### config.mk
export PLATFORM = asap7
export DESIGN_NAME = insn_mem_ctrl
export DESIGN_NICKNAME = d
export VERILOG_FILES = /design/src/rtl/insn_mem_pkg.sv /design/src/rtl/insn_mem_load_fsm.sv /design/src/rtl/insn_mem_ctrl.sv
export SDC_FILE = /design/constraint.sdc
export NUM_CORES = 2
export LEC_CHECK = 0
export BUFFER_PORTS_ARGS = -buffer_cell BUFx2_ASAP7_75t_R
export CORE_AREA = 1 1 71.9 72.1
export CORNER = BC
export CTS_CLUSTER_SIZE = 40
export DETAILED_ROUTE_END_ITERATION = 10
export DIE_AREA = 0 0 72.9 73.1
export PLACE_DENSITY = 0.73
export SYNTH_ARGS = -nofsm -noshare
export SYNTH_HDL_FRONTEND = slang
export SYNTH_SLANG_ARGS = --single-unit
### constraint.sdc
# times in ps, capacitances in fF
create_clock -name clk -period 271 [get_ports clk]
set_input_delay 40.65 -clock clk [delete_from_list [all_inputs] [get_ports clk]]
set_output_delay 40.65 -clock clk [all_outputs]
set_load 3 [all_outputs]
### src/rtl/insn_mem_pkg.sv
// Shared definitions for the instruction memory: load FSM encoding and default geometry.
// Latency: n/a (package only).
// Backpressure: n/a (package only).
package insn_mem_pkg;

    typedef enum logic [1:0] {
        ST_IDLE = 2'd0,
        ST_LOAD = 2'd1,
        ST_DONE = 2'd2
    } load_state_e;

    localparam int DEF_INSN_SIZE  = 16;
    localparam int DEF_INSN_COUNT = 256;
    localparam int DEF_BUS_COUNT  = 4;

    localparam int DEF_PTR_W  = $clog2(DEF_INSN_COUNT);
    localparam int DEF_BEATS  = DEF_INSN_COUNT / DEF_BUS_COUNT;
    localparam int DEF_BEAT_W = $clog2(DEF_BEATS + 1);

endpackage

### src/rtl/insn_mem_load_fsm.sv
// Program-load sequencer: IDLE/LOAD/DONE state, beat counter, load target and resident length.
// Latency: beats_target+2 cycles from load_start to the load_done pulse at one beat per cycle.
// Backpressure: load_ready is high for the whole LOAD state; beats are taken only on load_valid.
//
// Ports: clk/reset (async active-low); load_start/load_beats/load_valid in;
// load_ready/load_busy/load_done/mem_loaded handshake out; beat_wr/beat_idx drive the
// array write; loaded_len is the number of valid instructions after a completed load.
module insn_mem_load_fsm
    import insn_mem_pkg::*;
#(
    parameter int BUS_COUNT = DEF_BUS_COUNT,
    parameter int BEATS     = DEF_BEATS,
    parameter int BEAT_W    = DEF_BEAT_W,
    parameter int LEN_W     = DEF_PTR_W + 1
) (
    input  logic              clk,
    input  logic              reset,
    input  logic              load_start,
    input  logic [BEAT_W-1:0] load_beats,
    input  logic              load_valid,
    output logic              load_ready,
    output logic              load_busy,
    output logic              load_done,
    output logic              mem_loaded,
    output logic              beat_wr,
    output logic [BEAT_W-1:0] beat_idx,
    output logic [LEN_W-1:0]  loaded_len
);

    localparam logic [BEAT_W-1:0] BEATS_MAX = BEAT_W'(BEATS);

    load_state_e       state_q, state_d;
    logic [BEAT_W-1:0] beat_cnt_q, beat_cnt_d;
    logic [BEAT_W-1:0] target_q, target_d;
    logic [LEN_W-1:0]  len_q, len_d;
    logic              loaded_q, loaded_d;
    logic [BEAT_W-1:0] start_target;

    // A zero or oversize request means "fill the whole memory".
    always_comb begin
        start_target = load_beats;
        if (load_beats == '0 || load_beats > BEATS_MAX) begin
            start_target = BEATS_MAX;
        end
    end

    always_comb begin
        state_d    = state_q;
        beat_cnt_d = beat_cnt_q;
        target_d   = target_q;
        len_d      = len_q;
        loaded_d   = loaded_q;
        beat_wr    = 1'b0;
        case (state_q)
            ST_IDLE: begin
                if (load_start) begin
                    state_d    = ST_LOAD;
                    target_d   = start_target;
                    beat_cnt_d = '0;
                    loaded_d   = 1'b0;
                end
            end
            ST_LOAD: begin
                // load_ready is constant high here, so valid alone completes the handshake.
                if (load_valid) begin
                    beat_wr    = 1'b1;
                    beat_cnt_d = beat_cnt_q + BEAT_W'(1);
                    if (beat_cnt_q == target_q - BEAT_W'(1)) begin
                        state_d = ST_DONE;
                    end
                end
            end
            ST_DONE: begin
                loaded_d = 1'b1;
                len_d    = LEN_W'(32'(target_q) * BUS_COUNT);
                state_d  = ST_IDLE;
            end
            default: begin
                state_d = ST_IDLE;
            end
        endcase
    end

    always_ff @(posedge clk or negedge reset) begin
        if (!reset) begin
            state_q    <= ST_IDLE;
            beat_cnt_q <= '0;
            target_q   <= '0;
            len_q      <= '0;
            loaded_q   <= 1'b0;
        end else begin
            state_q    <= state_d;
            beat_cnt_q <= beat_cnt_d;
            target_q   <= target_d;
            len_q      <= len_d;
            loaded_q   <= loaded_d;
        end
    end

    assign load_ready = (state_q == ST_LOAD);
    assign load_busy  = (state_q != ST_IDLE);
    assign load_done  = (state_q == ST_DONE);
    assign mem_loaded = loaded_q;
    assign beat_idx   = beat_cnt_q;
    assign loaded_len = len_q;

endmodule

### src/rtl/insn_mem_ctrl.sv
// Instruction memory: wide multi-instruction program load, single-instruction fetch port.
// Latency: fetch response registered, one cycle after rd_en; back-to-back fetches every cycle.
// Backpressure: load side via load_ready (high only in LOAD); the fetch side never stalls.
//
// Ports: clk/reset (async active-low); load_start/load_beats/load_valid/load_data and
// load_ready/load_busy/load_done/mem_loaded form the load interface; rd_en/rd_ptr request a
// fetch, answered by rd_valid/rd_insn/rd_oob/rd_par_err.
// Optional macro INSN_MEM_PARITY_EN adds one even-parity bit per stored word and drives
// rd_par_err; without it rd_par_err is tied low.
module insn_mem_ctrl
    import insn_mem_pkg::*;
#(
    parameter  int INSN_SIZE  = DEF_INSN_SIZE,
    parameter  int INSN_COUNT = DEF_INSN_COUNT,
    parameter  int BUS_COUNT  = DEF_BUS_COUNT,
    localparam int PTR_W      = $clog2(INSN_COUNT),
    localparam int BEATS      = INSN_COUNT / BUS_COUNT,
    localparam int BEAT_W     = $clog2(BEATS + 1)
) (
    input  logic                           clk,
    input  logic                           reset,
    input  logic                           load_start,
    input  logic [BEAT_W-1:0]              load_beats,
    input  logic                           load_valid,
    input  logic [BUS_COUNT*INSN_SIZE-1:0] load_data,
    output logic                           load_ready,
    output logic                           load_busy,
    output logic                           load_done,
    output logic                           mem_loaded,
    input  logic                           rd_en,
    input  logic [PTR_W-1:0]               rd_ptr,
    output logic                           rd_valid,
    output logic [INSN_SIZE-1:0]           rd_insn,
    output logic                           rd_oob,
    output logic                           rd_par_err
);

    localparam int LEN_W = PTR_W + 1;

    logic              beat_wr;
    logic [BEAT_W-1:0] beat_idx;
    logic [LEN_W-1:0]  loaded_len;
    logic [PTR_W-1:0]  wr_base;

    insn_mem_load_fsm #(
        .BUS_COUNT (BUS_COUNT),
        .BEATS     (BEATS),
        .BEAT_W    (BEAT_W),
        .LEN_W     (LEN_W)
    ) u_load_fsm (
        .clk        (clk),
        .reset      (reset),
        .load_start (load_start),
        .load_beats (load_beats),
        .load_valid (load_valid),
        .load_ready (load_ready),
        .load_busy  (load_busy),
        .load_done  (load_done),
        .mem_loaded (mem_loaded),
        .beat_wr    (beat_wr),
        .beat_idx   (beat_idx),
        .loaded_len (loaded_len)
    );

    // Storage is deliberately not reset; validity is tracked by mem_loaded/loaded_len.
    logic [INSN_SIZE-1:0] mem [INSN_COUNT];
`ifdef INSN_MEM_PARITY_EN
    logic                 mem_par [INSN_COUNT];
`endif

    assign wr_base = PTR_W'(32'(beat_idx) * BUS_COUNT);

    always_ff @(posedge clk) begin
        if (beat_wr) begin
            for (int j = 0; j < BUS_COUNT; j++) begin
                mem[wr_base + PTR_W'(j)] <= load_data[j*INSN_SIZE +: INSN_SIZE];
`ifdef INSN_MEM_PARITY_EN
                mem_par[wr_base + PTR_W'(j)] <= ^load_data[j*INSN_SIZE +: INSN_SIZE];
`endif
            end
        end
    end

    logic [INSN_SIZE-1:0] fetch_word;
    logic                 fetch_oob;
    logic                 fetch_par_bad;

    assign fetch_word = mem[rd_ptr];
    // Busy covers the DONE cycle too, so a fetch there is refused even though the data is in.
    assign fetch_oob  = !mem_loaded || load_busy || ({1'b0, rd_ptr} >= loaded_len);

`ifdef INSN_MEM_PARITY_EN
    assign fetch_par_bad = ^{mem_par[rd_ptr], fetch_word};
`else
    assign fetch_par_bad = 1'b0;
`endif

    logic                 rd_valid_q, rd_valid_d;
    logic [INSN_SIZE-1:0] rd_insn_q, rd_insn_d;
    logic                 rd_oob_q, rd_oob_d;
    logic                 rd_par_q, rd_par_d;

    // Without a request, valid/oob/par_err drop but the last instruction is held.
    always_comb begin
        rd_valid_d = 1'b0;
        rd_insn_d  = rd_insn_q;
        rd_oob_d   = 1'b0;
        rd_par_d   = 1'b0;
        if (rd_en) begin
            rd_valid_d = 1'b1;
            rd_oob_d   = fetch_oob;
            rd_insn_d  = fetch_oob ? '0 : fetch_word;
            rd_par_d   = !fetch_oob && fetch_par_bad;
        end
    end

    always_ff @(posedge clk or negedge reset) begin
        if (!reset) begin
            rd_valid_q <= 1'b0;
            rd_insn_q  <= '0;
            rd_oob_q   <= 1'b0;
            rd_par_q   <= 1'b0;
        end else begin
            rd_valid_q <= rd_valid_d;
            rd_insn_q  <= rd_insn_d;
            rd_oob_q   <= rd_oob_d;
            rd_par_q   <= rd_par_d;
        end
    end

    assign rd_valid   = rd_valid_q;
    assign rd_insn    = rd_insn_q;
    assign rd_oob     = rd_oob_q;
`ifdef INSN_MEM_PARITY_EN
    assign rd_par_err = rd_par_q;
`else
    assign rd_par_err = 1'b0;
`endif

endmodule

==> key figures <==
Route
  – 1st-iter DRT viols: 5751
  – Via count: 194072
  – Vias per inst: 8.92
  – Final ANT Viol Nets: 0
  – Routed WL per cell: 3.45 um
  – Top layer in use: M7
  – M4 WL post-DR: 10700 um
  – Routed WL: 75100 um
  – M3 wire len: 36000 um
  – M2 wire length: 25500 um
  – Pre-Repair DR Iteration Count: 8
  – DRC: 0

Clock tree
  – Clk slew on worst S/H paths: 22 ps
  – Clock Latency Late Sink: 112 ps
  – Num CTS Buffers: 209
  – H-Tree Depth: 4
  – Clock sinks: 4138
  – Longest Clk Path Bufs: 4
  – CTS Root Cell: BUFx16f
  – CTS tree: done

Yosys
  – Ys async rst share: 0.0101
  – Syn Area/Cell: 0.134 um2
  – Synth Flop Type: DFFHQNx1
  – Most frequent cells after synthesis: AO21x1, DFFHQNx1, NOR2x1
  – Share of the synthesized area in the top cell type: 0.434
  – Synth Register Bits: 4138
  – Distinct cell type count after synthesis: 42
  – Syn Std Cell Area: 2750 um2
  – Most common cell in the netlist: AO21x1
  – Area leader, netlist: DFFHQNx1
  – Synth area leaders: DFFHQNx1, AO21x1, NOR2x1
  – Ys Warns: 1
  – Cells after synthesis: 20475
  – Post-synthesis sequential area ratio: 0.440

Critical path
  – FF-to-FF End: mem[200][14]$_DFFE_PP_
  – RR Startpoint: u_load_fsm.state_q[0]$_DFFE_PN0P_
  – Critical path endpoint category: register
  – CP max FO: 39
  – R2R depth: 11
  – Critical path class: primary input to register
  – Startpoint Class: primary input
  – WP data required: 359 ps
  – Worst EP arrival: 378 ps
  – Reg2reg setup slack: -11 ps

Layout
  – Fill count: 24024
  – Synth-to-Final Area Change: 8.61%
  – Multi-input gate area: 1370 um2
  – Fin area: 2990 um2
  – Final core occ: 0.594
  – Layout cell share with drive strength beyond 1: 0.267
  – Reg area: 1210 um2
  – # diodes: 0
  – Final nets: 20878

Hold path
  – Hold WC Path Type: primary input to register
  – Hold Crit Depth: 6
  – Worst Hold Endpoint: mem[170][15]$_DFFE_PP_
  – HP Start: load_data[47]

STA
  – Final hold vios: 0
  – Final setup margin: -18.4 ps
  – Clk_skew: 17.1 ps
  – Final cycle utilization of the critical path: 1.07
  – Fmax: 3.46 GHz
  – Setup TNS: -604 ps
  – Max_slew headroom: 0.385
  – RSZ-0062 raised after global routing: true
  – Tightest Pin Transition: 197 ps
  – Setup-violating endpoint count in the final report: 198
  – Slew Limit Fails: 0
  – Min Tclk post-route: 289 ps

Floorplan
  – FP Rows: 263
  – CORE AREA: 5030 um2
  – Initial Util: 0.547
  – Die height: 73.1 um
  – Die area: 5330 um2
  – IO Count: 107
  – Die W: 72.9 um

Pwr
  – Max VDD drop: 0.0107 V
  – LEAKAGE: 1960 nW
  – Pwr Density: 26400 nW/um2

GRT
  – First-pass GRT wire length: 106000 um
  – Largest net degree at the start of global routing: 69
  – Grt total ovfl: 0
  – Overall routing resource usage: 0.161
  – Vias in the first global route: 163083

Place
  – Hpwl dp: 48600 um
  – IO Port Bufs: 105
  – Dpl cell area: 2810 um2
  – Gpl congestion: 0.600

Status
  – Failing checks: setup timing
  – Status: finished, violations left

Run
  – Maxcap violations: 0
-- cell type report --
| type | count | share of cell area |
|---|---|---|
| well taps | 791 | 0.00772 |
| flip-flops and latches | 4138 | 0.405 |
| repair inverters | 1 | 0.0000391 |
| inverters | 266 | 0.00410 |
| repair buffers | 2257 | 0.0843 |
| tie cells | 43 | 0.000630 |
| clock buffers | 338 | 0.0369 |
| multi-input cells | 13878 | 0.459 |
| clock inverters | 45 | 0.00201 |
-- per-stage QoR --
stage | power (mW) | hold WS, ps | cells | worst slack [ps]
after global routing | 80.5 | 16.4 | 21757 | -10.9
after global placement | 58.1 | 39.3 | 20893 | -79.4
final | 78.9 | 25.4 | 21757 | -18.4
after detailed placement | 58.3 | 39.4 | 20893 | -78.2
after CTS | 78.5 | 0.110 | 21682 | -12.5
after floorplan | 55.8 | 23.7 | 20516 | 12.8
-- power by group --
part           internal [mW]  switching (mW)
Combinational           11.5            8.30
Sequential              34.1            4.40
Clock                   12.1            8.47
-- critical path, cell delays in order --
cell and delay (ps):
BUFx8 17, BUFx12f 33, BUFx3 20, BUFx3 25, OR2x2 34, OA211x2 28, AOI211x1 15, OA221x2 19
OA33x2 23, AO21x1 20, AO32x1 20
-- flip-flops by register name (all words and copies together) (netlist names) --
name                   flops
mem                     4096
rd_insn                   16
rd_oob                     1
rd_valid                   1
u_load_fsm.beat_idx        7
u_load_fsm.loaded_len      7
u_load_fsm.mem_loaded      1
u_load_fsm.state_q         2
u_load_fsm.target_q        7
-- layout by cell type, fill, tap and decap left out, types with 23 or more instances in the layout --
cell type       n
AND2x2        539
AND2x4         40
AND3x1         85
AO21x1       4677
AO221x1       387
AO32x1         33
AO33x2         26
AOI211x1      503
BUFx12         34
BUFx12f        82
BUFx16f        23
BUFx2         491
BUFx24        215
BUFx3         984
BUFx4f         80
BUFx6f        679
DFFASRHQNx1    42
DFFHQNx1     4096
INVx1         253
INVx3          28
NAND2x1       307
NOR2x1       4050
NOR2x2         27
OA211x2       697
OA221x2       194
OA33x2         72
OAI21x1       785
OR2x2        1269
OR4x1          76
TIEHIx1        42
-- cells by family (layout without fill, tap and decap cells) --
kind of cell,count (synthesis),count (layout),share of synthesized area
XOR/XNOR,12,12,0.000700
other,2,43,0.0000318
buffers and inverters,2459,2907,0.0636
AO/OA/AOI/OAI,7422,7422,0.290
AND/OR/NAND/NOR,6442,6444,0.205
flip-flops,4138,4138,0.440
-- metal layers --
metal | vias to the layer above | global-route usage
M6 | 2 | 0
M3 | 14587 | 0.330
M7 | - | 0.000308
M5 | 26 | 0.0352
M2 | 107973 | 0.384
M1 | 70192 | -
M4 | 1292 | 0.0385
-- worst max-delay path by stage --
stage	start	to	cells after the start
2_1_floorplan	rd_ptr[2]	rd_insn[9]$_DFFE_PN0P_	10
3_3_place_gp	rd_ptr[0]	rd_insn[9]$_DFFE_PN0P_	10
3_5_place_dp	rd_ptr[0]	rd_insn[9]$_DFFE_PN0P_	10
4_1_cts	u_load_fsm.state_q[0]$_DFFE_PN0P_	load_done	4
5_1_grt	u_load_fsm.state_q[0]$_DFFE_PN0P_	mem[203][14]$_DFFE_PP_	11
6_report	rd_ptr[0]	rd_insn[12]$_DFFE_PN0P_	11
-- timing repair --
action | 4_1_cts | 5_1_grt
gates resized for setup | 161 | 128
hold endpoints to repair | 3339 | 0
hold buffers | 361 | 0
setup buffers | 23 | 59
pin swaps | 4 | 9
gates cloned | 22 | 19
endpoints found under the setup margin | 618 | 1366
Note: power is estimated with default switching activity, not from simulation.
